==> config.mk <==
export PLATFORM = asap7
export DESIGN_NAME = gcd_operand_loader
export DESIGN_NICKNAME = d
export VERILOG_FILES = /design/src/rtl/gcd_operand_loader.sv
export SDC_FILE = /design/constraint.sdc
export NUM_CORES = 1
export LEC_CHECK = 0
export BUFFER_PORTS_ARGS = -buffer_cell BUFx2_ASAP7_75t_R
export CORE_AREA = 1 1 12.6 12.8
export CORNER = TC
export DETAILED_ROUTE_END_ITERATION = 16
export DIE_AREA = 0 0 13.6 13.8
export PLACE_DENSITY = 0.82
export SLEW_MARGIN = 10
export SYNTH_ARGS = -nofsm -noshare
export SYNTH_HDL_FRONTEND = slang
export SYNTH_SLANG_ARGS = --single-unit
==> constraint.sdc <==
# times in ps, capacitances in fF
create_clock -name clk -period 672 [get_ports clk]
set_input_delay 100.8 -clock clk [delete_from_list [all_inputs] [get_ports clk]]
set_output_delay 100.8 -clock clk [all_outputs]
set_load 1 [all_outputs]
==> src/rtl/gcd_operand_loader.sv <==
// Byte-stream feeder for the subtractive GCD: packs two LE 32-bit operands.
// Optional zero-operand rejection when GCD_LOADER_ZERO_CHECK_EN is defined.
module gcd_operand_loader #(
  parameter int TIMEOUT_CYCLES = 1024
) (
  input  logic        clk,
  input  logic        rst,
  input  logic [7:0]  s_data,
  input  logic        s_valid,
  output logic        s_ready,
  output logic [31:0] din1,
  output logic [31:0] din2,
  output logic        din_rdy,
  input  logic        dout_rdy,
  output logic        busy,
  output logic        timeout,
  output logic        err_zero
);

  typedef enum logic [1:0] {
    LOAD_A,
    LOAD_B,
    ISSUE,
    WAIT
  } state_t;

  localparam int WDW =
    (TIMEOUT_CYCLES > 1) ? $clog2(TIMEOUT_CYCLES) : 1;
  localparam logic [WDW-1:0] WD_LAST =
    WDW'((TIMEOUT_CYCLES > 0) ? TIMEOUT_CYCLES - 1 : 0);

  state_t          state_q, state_d;
  logic [1:0]      cnt_q, cnt_d;
  logic [31:0]     a_q, a_d;
  logic [23:0]     b_q, b_d;
  logic [31:0]     din1_q, din1_d;
  logic [31:0]     din2_q, din2_d;
  logic [WDW-1:0]  wd_q, wd_d;
  logic            dout_rdy_q;
  logic            to_q, to_d;
  logic            ez_q, ez_d;

  logic            accept;
  logic            done;
  logic            expire;
  logic            zero_hit;
  logic [31:0]     b_full;

  assign s_ready = (state_q == LOAD_A) || (state_q == LOAD_B);
  assign accept  = s_valid && s_ready;
  assign done    = dout_rdy && !dout_rdy_q;
  assign expire  = (TIMEOUT_CYCLES != 0) && (wd_q == WD_LAST);
  // B is only complete together with the byte arriving now
  assign b_full  = {s_data, b_q};

`ifdef GCD_LOADER_ZERO_CHECK_EN
  assign zero_hit = (a_q == 32'd0) || (b_full == 32'd0);
`else
  assign zero_hit = 1'b0;
`endif

  always_comb begin
    state_d = state_q;
    cnt_d   = cnt_q;
    a_d     = a_q;
    b_d     = b_q;
    din1_d  = din1_q;
    din2_d  = din2_q;
    wd_d    = wd_q;
    to_d    = 1'b0;
    ez_d    = 1'b0;
    unique case (state_q)
      LOAD_A: begin
        if (accept) begin
          a_d[{cnt_q, 3'b000} +: 8] = s_data;
          cnt_d = cnt_q + 2'd1;
          if (cnt_q == 2'd3) state_d = LOAD_B;
        end
      end
      LOAD_B: begin
        if (accept) begin
          cnt_d = cnt_q + 2'd1;
          if (cnt_q != 2'd3) begin
            b_d[{cnt_q, 3'b000} +: 8] = s_data;
          end else if (zero_hit) begin
            state_d = LOAD_A;
            ez_d    = 1'b1;
          end else begin
            state_d = ISSUE;
            din1_d  = a_q;
            din2_d  = b_full;
          end
        end
      end
      ISSUE: begin
        state_d = WAIT;
        wd_d    = '0;
      end
      WAIT: begin
        wd_d = wd_q + 1'b1;
        if (done) begin
          state_d = LOAD_A;
        end else if (expire) begin
          state_d = LOAD_A;
          to_d    = 1'b1;
        end
      end
      default: state_d = LOAD_A;
    endcase
  end

  always_ff @(posedge clk) begin
    if (rst) begin
      state_q    <= LOAD_A;
      cnt_q      <= '0;
      a_q        <= '0;
      b_q        <= '0;
      din1_q     <= '0;
      din2_q     <= '0;
      wd_q       <= '0;
      dout_rdy_q <= 1'b0;
      to_q       <= 1'b0;
      ez_q       <= 1'b0;
    end else begin
      state_q    <= state_d;
      cnt_q      <= cnt_d;
      a_q        <= a_d;
      b_q        <= b_d;
      din1_q     <= din1_d;
      din2_q     <= din2_d;
      wd_q       <= wd_d;
      dout_rdy_q <= dout_rdy;
      to_q       <= to_d;
      ez_q       <= ez_d;
    end
  end

  assign din1     = din1_q;
  assign din2     = din2_q;
  assign din_rdy  = (state_q == ISSUE);
  assign busy     = (state_q == ISSUE) || (state_q == WAIT);
  assign timeout  = to_q;
  assign err_zero = ez_q;

endmodule

; ---- Word level (Yosys, flattened, before mapping)
; Cells that the tools add are included.
[op_classes]
n_shift = 4
eq_ne = 11
magnitude_cmp = 0
add_sub_neg = 3
n_mul = 0
reduce_logical = 14
n_div = 0
mux = 11
n_bitwise = 2
[ops]
columns = cell, n
row1 = $bwmux 32, 1
row2 = $shift 8x7->32 const A, 1
row3 = $shiftx 8x7->32, 1
row4 = $bwmux 24, 1
row5 = $shift 8x7->24 const A, 1
row6 = $shiftx 8x7->24, 1
row7 = $pmux 10 s2, 1
row8 = $mux 2, 6
row9 = $add 10x1->10 const B, 1
row10 = $eq 10x10->1 const B, 1
row11 = $ne 2x2->1 const B, 4
row12 = $pmux 2 s4, 1
row13 = $neg 5->7, 1
row14 = $eq 2x2->1 const B, 3
row15 = $reduce_and 3->1, 2
row16 = $reduce_and 5->1, 1
row17 = $reduce_and 2->1, 2
row18 = $ne 3x3->1 const B, 1
row19 = $reduce_or 3->1, 1
row20 = $add 2x1->2 const B, 1
row21 = $eq 2x1->1 const B, 1
row22 = $logic_and 1x1->1, 2
row23 = $logic_not 2->1, 1
row24 = $logic_or 1x1->1, 2
row25 = other kinds (6), 7
[totals]
latch_bits = 0
word_cells = 54
reg_bits = 136
mem_bits_ro = 0
n_memories = 0
ramBits = 0
output_inout_bits = 69
in_bits = 12

; ---- Longest topological paths before layout
; Gate-level depths: netlist of run 1.
[depth]
word_depth = 5
ltp_mapped = 7
mapped_depth_nobuf = 4

; ---- Least setup slack after synthesis of run 1
; No wires, ideal clock.
[synth_path]
path_type = input port to flip-flop
startpoint = input port s_valid
endpoint = register b_q[14]
path_slack_ps = 407.1
path_stages = 6
setup_ps = 20.1
n_path_buf = 2
required_time_ps = 651.9
arrival_time_ps = 244.8
path_cell_list = NAND2x2 OR4x1 BUFx3 BUFx3 NAND2x1 OA211x2
[synth_via]
elab_chain_cells = 2
[synth_rtl]
columns = item, line_no
row1 = from (decl), 9  ; input logic s_valid,
row2 = $logic_and 1x1->1, 50  ; assign accept = s_valid && s_ready;
row3 = $reduce_and 3->1 (no line), n/a
row4 = to (signal assigned), 117  ; b_q <= '0;
row5 = to (signal assigned), 128  ; b_q <= b_d;
row6 = to (decl), 35  ; logic [23:0] b_q, b_d;
; Every way passes these cells.
; A chain may end at the register's enable or synchronous reset.

; ---- Worst setup path after layout of run 1
[layout_path]
startpoint = register state_q[1]
endpoint = output port din_rdy
[layout_via]
elab_chain_cells = 1
[layout_rtl]
columns = item, line_no
row1 = from (decl), 32  ; state_t state_q, state_d;
row2 = from (signal assigned), 125  ; state_q <= state_d;
row3 = $eq 2x2->1, 140  ; assign din_rdy = (state_q == ISSUE);
row4 = to (decl), 13  ; output logic din_rdy,
; Every way passes these cells.

==> metrics, run 1 <==
Hold WC Path Type in -> reg; Critical path origin state_q[1]; fin crit share 53.9%; Final Slew Violations 0; Synth top cells by count DFFHQNx1, OA211x2, NAND2x1, INVx1, BUFx2; RSZ-0062 raised after global routing false; Slew headroom 37.8%; Yosys top cell area share 50.8%; Yosys cell types 27; part of the Yosys area used for sequential elements between 50% and 60%; routed wl M4 132 um; status finished, final reports clean; Total Neg Setup Slack 0 ps; M3 wire length 608 um; Max Clk Rate about 2800 MHz; Core ar. 134 sq um; Pre-Repair DR Iteration Count 4; CTS Buf Count 17; Setup Skew roughly 4.7 ps; ys flop type DFFHQNx1; vias in the first global route between 4,000 and 5,000; syn_area_per_cell 0.139 sq um; hold buffers post-CTS 0; global-route wire length before repair 2.12 mm; number of nets in the layout 628; die area between 150 and 200 sq um; fraction of layout cells with a size suffix above 1 41.2%; Synth warnings 1; wirelength, routed 1.30 mm; Detail Placement HPWL 858 um; most frequent cell after synthesis DFFHQNx1; FF-to-FF Start state_q[0]; via count about 5,000; PwrDens 6020 nW/um^2; DR WL/cell about 1.8 um; flops & latches, synth 136; CTS root buf BUFx4; Worst R2R Path Depth 4; Cells after DPL 683; fin cells 715; Initial Util 58.1%; cells after synthesis ~560; Top-Level Pins 81; DP Area 82.5 sq um; cell taking the most area after synthesis DFFHQNx1; die width between 10 and 15 um; Final Instance Area a little under 90 sq um; clock insertion delay at the later pin of the skew report just over 80 ps; Reg clk slew, reported paths between 10 and 15 ps; GPL Wtd Cong 0.542; number of buffers inserted by post-CTS setup repair 0; clock period minus worst slack 362 ps; required time worst endpoint between 500 and 600 ps; ranking of synthesized cells by area DFFHQNx1, OA211x2, NAND2x1; DR vias/cell 6.92; diode count 0; pin count of the biggest net entering global routing 70; Final Util 65.8%; # clock sinks approximately 140; MaxCap Viol Count 0; reg-to-reg endpoint din2[17]; Routed Antenna Nets 0; Max VDD drop 2620 uV; final setup violation count 0; Hold Path Origin dout_rdy; global route overflow 0; Worst Setup Path Type reg -> out; Pleak 89.2 nW; Syn Nets between 500 and 600; Post-Synthesis Cell Area 78.0 sq um; PortBufs 79; Hold Path Depth 2; final hold violation count 0; worst-margin pin slew 199 ps; synth-to-layout area growth 13.1%; All-Layer GR Usage 8.71%; arrival time worst endpoint 261 ps; FILL cells roughly 660; Setup crit end kind output port; PostCTS Resize Cnt 0; CTS tree done; htree depth 4; Die Span Y between 10 and 15 um; row cnt 43; Startpoint Class register; FFs w/ async S/R, synth 0%; Starting DRT DRC Count 148; CTS Buffer Depth 2; M2 wire length 502 um; Worst Hold Endpoint dout_rdy_q; crit-path max FO 10; R2R Setup Slk 330 ps; drt drc 0
==> critical path: stages (launching register included) <==
cell	delay [ps]
DFFHQNx1	93
INVx2	29
AND2x2	33
BUFx2	22
==> layout make-up <==
class	instances	area, sq um	share of cell area (%)
Clock buffer	31	5.66	6.41
Timing Repair Buffer	82	6.02	6.82
Inverter	73	3.22	3.65
Tie cell	1	0.0437	0.0496
Sequential cell	136	39.7	44.9
Multi-Input combinational cell	305	31.0	35.2
Tap cell	86	2.51	2.84
Clock inverter	1	0.102	0.116
==> metal layers <==
metal,vias up,track usage (%),part of all wire [%]
M5,0,3.71,4.0
M3,284,16.0,47
M4,60,3.13,10
M6,0,0,0
M7,-,0,0
M2,2625,20.4,39
M1,1981,-,-
==> state kept, by name, indices dropped and copies added, names as in the netlist <==
signal	count
cnt_q	2
din1	32
state_q	2
din2	32
wd_q	10
a_q	32
b_q	24
dout_rdy_q	1
timeout	1
==> cells by family after synthesis <==
family | Yosys count | synth area share (%)
AOI/OAI and AO/OA | 130 | 19.4
DFF | 136 | 50.8
other | 1 | 0.0561
xor gates and xnor gates | 3 | 0.617
and+or+nand+nor | 172 | 19.8
buffers and inverters | 120 | 9.31
==> stage by stage <==
stage / total power [mW] / hold WS, ps / setup slack (ps)
3_5_place_dp: 0.277 / 68.2 / 306
6_report: 0.531 / 41.6 / 310
5_1_grt: 0.542 / 36.8 / 298
4_1_cts: 0.533 / 39.2 / 308
2_1_floorplan: 0.275 / 66.3 / 407
3_3_place_gp: 0.277 / 67.9 / 310
==> worst max path at each step <==
stage / to / slack (ps) / cells after the start
6_report: din_rdy / 310 / 3
5_1_grt: din_rdy / 298 / 3
4_1_cts: din_rdy / 308 / 3
3_5_place_dp: din2[17] / 306 / 4
3_3_place_gp: din2[17] / 310 / 4
2_1_floorplan: b_q[14] / 407 / 6
==> cells in the final DEF, fill, tap and decap left out <==
cell,synthesis,final
OA211x2,121,121
NAND2x2,1,1
AND2x2,3,3
DFFHQNx1,136,136
BUFx4f,2,2
OR4x1,8,8
NAND2x1,120,120
INVx2,1,2
INVx5,0,1
OR3x1,9,9
BUFx10,0,25
OAI21x1,4,4
AOI21x1,1,1
NOR2x2,1,1
OR2x2,13,13
OA33x2,1,1
BUFx4,0,1
AND4x1,1,1
OR5x1,3,3
AND3x1,7,7
XNOR2x2,2,2
BUFx2,28,82
XOR2x2,1,1
BUFx3,12,3
TIELOx1,1,1
NOR2x1,5,5
AO21x1,3,3
NAND3x1,1,1
INVx1,72,71
==> power breakdown <==
| group | switching [mW] | leakage, nW | internal, mW |
|---|---|---|---|
| combinational | 0.0109 | 51.0 | 0.00786 |
| sequential | 0.00420 | 29.9 | 0.247 |
| clock | 0.0907 | 8.40 | 0.170 |
| total | 0.106 | 89.2 | 0.425 |
(Power assumes the default switching activity.)
==> run 2, diff against run 1 <==
--- a/config.mk
+++ b/config.mk
@@ -6,11 +6,11 @@
 export NUM_CORES = 1
 export LEC_CHECK = 0
 export BUFFER_PORTS_ARGS = -buffer_cell BUFx2_ASAP7_75t_R
-export CORE_AREA = 1 1 12.6 12.8
+export CORE_AREA = 1 1 13.4 13.6
 export CORNER = TC
 export DETAILED_ROUTE_END_ITERATION = 16
-export DIE_AREA = 0 0 13.6 13.8
-export PLACE_DENSITY = 0.82
+export DIE_AREA = 0 0 14.4 14.6
+export PLACE_DENSITY = 0.76
 export SLEW_MARGIN = 10
 export SYNTH_ARGS = -nofsm -noshare
 export SYNTH_HDL_FRONTEND = slang
==> constraint.sdc (replaced) <==
# times in ps, capacitances in fF
create_clock -name clk -period 318 [get_ports clk]
set_input_delay 47.7 -clock clk [delete_from_list [all_inputs] [get_ports clk]]
set_output_delay 47.7 -clock clk [all_outputs]
set_load 1 [all_outputs]
==> metrics, run 2 (synthesized netlist as in run 1, its figures left out) <==
Initial Util 50.8%; clock period minus worst slack 299 ps; PostCTS Resize Cnt 0; via count ~5,000; Total Neg Setup Slack 0 ps; diode count 0; fin crit share 94.0%; drt drc 0; vias in the first global route 4,627; Hold Path Depth 3; fraction of layout cells with a size suffix above 1 41.6%; htree depth 4; number of nets in the layout 633; most common cell after layout, fill and taps aside DFFHQNx1; die area 210 sq um; Slew headroom 40.0%; DR vias/cell 6.89; wirelength, routed 1.35 mm; FILL cells 771; Top-Level Pins 81; Final Slew Violations 0; pin count of the biggest net entering global routing about 120; Max Clk Rate around 3300 MHz; global-route wire length before repair 2.19 mm; Max VDD drop roughly 4000 uV; Detail Placement HPWL 884 um; worst-margin pin slew 192 ps; status finished, final reports clean; crit-path max FO 8; final setup violation count 0; CTS Buf Count 17; CTS root buf BUFx4; final hold violation count 0; die width 14.4 um; All-Layer GR Usage just over 8%; Core ar. 154 sq um; arrival time worst endpoint 251 ps; Cells after DPL 691; R2R Setup Slk 28 ps; fin cells between 700 and 800; GPL Wtd Cong 0.555; required time worst endpoint 270 ps; Startpoint Class register; CTS tree done; MaxCap Viol Count 0; Pre-Repair DR Iteration Count 4; Pleak 91.7 nW; row cnt 46; DR WL/cell approximately 1.9 um; number of buffers inserted by post-CTS setup repair 0; Worst Setup Path Type reg -> out; Die Span Y 14.6 um; global route overflow 0; Hold WC Path Type in -> reg; Setup Skew 5.05 ps; CTS Buffer Depth 2; Setup crit end kind output port; Reg clk slew, reported paths 14 ps; Routed Antenna Nets 0; most frequent cells in the layout DFFHQNx1, OA211x2, NAND2x1; PortBufs 79; synth-to-layout area growth 15.0%; clock insertion delay at the later pin of the skew report roughly 83 ps; hold buffers post-CTS 2; RSZ-0062 raised after global routing false; Starting DRT DRC Count approximately 210; Worst R2R Path Depth 5; PwrDens 13,100 nW/um^2; # clock sinks 136
run 2: layout make-up:
cell class	count	area, sq um	area share [%]
Sequential cell	136	39.7	44.2
Multi-Input combinational cell	305	31.0	34.6
Timing Repair Buffer	87	6.65	7.41
Clock buffer	27	5.98	6.67
Inverter	73	3.22	3.59
Tap cell	92	2.68	2.99
Clock inverter	5	0.394	0.439
Tie cell	1	0.0437	0.0488
run 2: final timing paths:
path	start	end
setup / recovery	state_q[1]	din_rdy
hold reg to reg	wd_q[3]	wd_q[3]
setup reg to reg	cnt_q[0]	din2[19]
hold / removal	rst	state_q[0]
run 2: stage by stage:
step	instance area, sq um	util [%]	worst slack [ps]	hold WS (ps)	power [mW]
finish	89.7	58.4	19.1	12.2	1.18
global route	89.7	58.4	8.88	7.13	1.20
CTS	89.6	58.3	17.4	2.04	1.18
detailed placement	83.1	54.1	46.4	70.3	0.586
global placement	83.1	54.1	55.1	67.8	0.586
floorplan	78.0	-	68.0	54.7	0.582
run 2: worst max-delay path, stage by stage, from the launching register on:
cell      delay, ps
DFFHQNx1         64
BUFx3            35
INVx2            18
AND2x2           29
BUFx2            21
run 2: layer usage:
metal / global-route usage (%) / routed length, um / share of wire (%)
M7: 0 / 0 / 0
M6: 0 / 0 / 0
M5: 3.02 / 48 / 3.6
M4: 2.88 / 112 / 8.3
M3: 15.7 / 643 / 48
M2: 17.8 / 542 / 40
run 2: power by group:
group / total (mW) / switching, mW / internal, mW
clock: 0.604 / 0.203 / 0.401
combinational: 0.0412 / 0.0238 / 0.0174
sequential: 0.531 / 0.00855 / 0.522
total: 1.18 / 0.235 / 0.941
==> run 3, diff against run 2 <==
--- a/config.mk
+++ b/config.mk
@@ -10,8 +10,9 @@
 export CORNER = TC
 export DETAILED_ROUTE_END_ITERATION = 16
 export DIE_AREA = 0 0 14.4 14.6
+export MAX_ROUTING_LAYER = M5
 export PLACE_DENSITY = 0.76
-export SLEW_MARGIN = 10
+export SLEW_MARGIN = 40
 export SYNTH_ARGS = -nofsm -noshare
 export SYNTH_HDL_FRONTEND = slang
 export SYNTH_SLANG_ARGS = --single-unit
==> metrics, run 3 (synthesized netlist as in run 1, its figures left out) <==
DR vias/cell 6.83; Max Clk Rate 3330 MHz; worst-margin pin slew 190 ps; final worst slack around 18 ps; MaxCap Viol Count 0; vias in the first global route 4,509; GPL Wtd Cong 0.563; FILL cells 750; DR WL/cell 1.87 um; M3 wire length 644 um; All-Layer GR Usage 10.4%; Core ar. 154 sq um; Max VDD drop approximately 4600 uV; Detail Placement HPWL approximately 890 um; diode count 0; R2R Setup Slk 38 ps; most frequent cells in the layout DFFHQNx1, OA211x2, NAND2x1; clock period minus worst slack about 300 ps; Largest stage delay, worst path between 60 and 70 ps; status finished, final reports clean; Reg clk slew, reported paths 15 ps; # clock sinks 136; required time worst endpoint 270 ps; pre-CTS WS roughly 47 ps; Setup Skew around 5.8 ps; FF-to-FF Start cnt_q[0]; Routed Antenna Nets 0; Top-Level Pins 81; crit-path max FO 8; Clk pwr share 52.6%; sequential power share 44.0%; Starting DRT DRC Count 167; Hold WC Path Type in -> reg; Total Neg Setup Slack 0 ps; Pleak around 92 nW; clock insertion delay at the later pin of the skew report 83 ps; row cnt 46; die area 210 sq um; Hold Path Origin rst; pin count of the biggest net entering global routing 123; wirelength, routed 1.36 mm; reg-to-reg endpoint din1[9]; Comb power frac 3.4%; Setup crit end kind output port; Slew headroom 40.7%; M2 wire length between 500 and 600 um; global route overflow 0; routed wl M4 between 90 and 100 um; PwrDens 13,400 nW/um^2; PostCTS Resize Cnt 0; Worst Setup Path Type reg -> out; Initial Util approximately half; Hold Path Depth 3; htree depth 4; Power Internal 0.967 mW; fraction of layout cells with a size suffix above 1 41.6%; Worst Hold Endpoint state_q[0]; Worst R2R Path Depth 5; CTS root buf BUFx4; Die Span Y approximately 15 um; PortBufs 79; die width between 10 and 15 um; final hold violation count 0; Startpoint Class register; Final Slew Violations 0; number of buffers inserted by post-CTS setup repair 0; synth-to-layout area growth 15.4%; Critical Path, Cell by Cell BUFx3, INVx2, AND2x2, BUFx2; drt drc 0; hold buffers post-CTS 2; fin crit share 94.3%; via count 4,960; CTS tree done; final setup violation count 0; switching share of power 19.8%; RSZ-0062 raised after global routing false; switching power total 0.238 mW; Pre-Repair DR Iteration Count 4; number of nets in the layout 633; most common cell after layout, fill and taps aside DFFHQNx1; global-route wire length before repair 2.16 mm; critical path's slowest cell DFFHQNx1; CTS Buf Count 17; CTS Buffer Depth 2; arrival time worst endpoint ~250 ps
## run 3: cell type report
type / instances / area, sq um / share of cell area [%]
Tap cell: 92 / 2.68 / 2.98
Sequential cell: 136 / 39.7 / 44.1
Clock inverter: 4 / 0.321 / 0.356
Timing Repair Buffer: 87 / 6.65 / 7.39
Tie cell: 1 / 0.0437 / 0.0486
Multi-Input combinational cell: 305 / 31.0 / 34.5
Clock buffer: 28 / 6.39 / 7.10
Inverter: 73 / 3.22 / 3.58
## run 3: worst max-delay path by stage
stage | start | to | slack (ps)
finish | state_q[1] | din_rdy | 18
global route | state_q[1] | din_rdy | 7
global placement | cnt_q[0] | a_q[16] | 55
detailed placement | cnt_q[0] | a_q[16] | 47
floorplan | state_q[1] | b_q[14] | 68
CTS | state_q[1] | din_rdy | 17
## run 3: power by group through the flow
stage                     clock network (mW)  logic [mW]  registers, mW
after floorplan                            0      0.0373          0.544
after global routing                   0.652      0.0433          0.530
final                                  0.634      0.0411          0.530
after detailed placement                   0      0.0401          0.546
after CTS                              0.637      0.0409          0.531
after global placement                     0      0.0397          0.546
## run 3: stage by stage
stage / cell area, sq um / total power [mW] / util, % / instances / hold WS, ps
final: 90.0 / 1.21 / 58.6 / 726 / 8.94
after detailed placement: 83.1 / 0.586 / 54.1 / 691 / 69.7
after global placement: 83.1 / 0.586 / 54.1 / 691 / 67.8
after global routing: 90.0 / 1.23 / 58.6 / 726 / 6.20
after CTS: 89.9 / 1.21 / 58.6 / 725 / 0.783
after floorplan: 78.0 / 0.582 / - / 562 / 54.7
## run 3: worst max-delay path: cells and delay by family (launching register included)
family        cells  cell delay [ps]
simple gates      1               29
buf+inv           3               74
flops             1               64
## run 3: layer usage
layer	vias to the layer above	part of all wire, %	track usage, %
M7	-	0	-
M2	2663	41	18.1
M5	0	4.3	3.44
M4	59	7.2	2.41
M6	0	0	-
M3	247	47	15.1
M1	1991	-	-
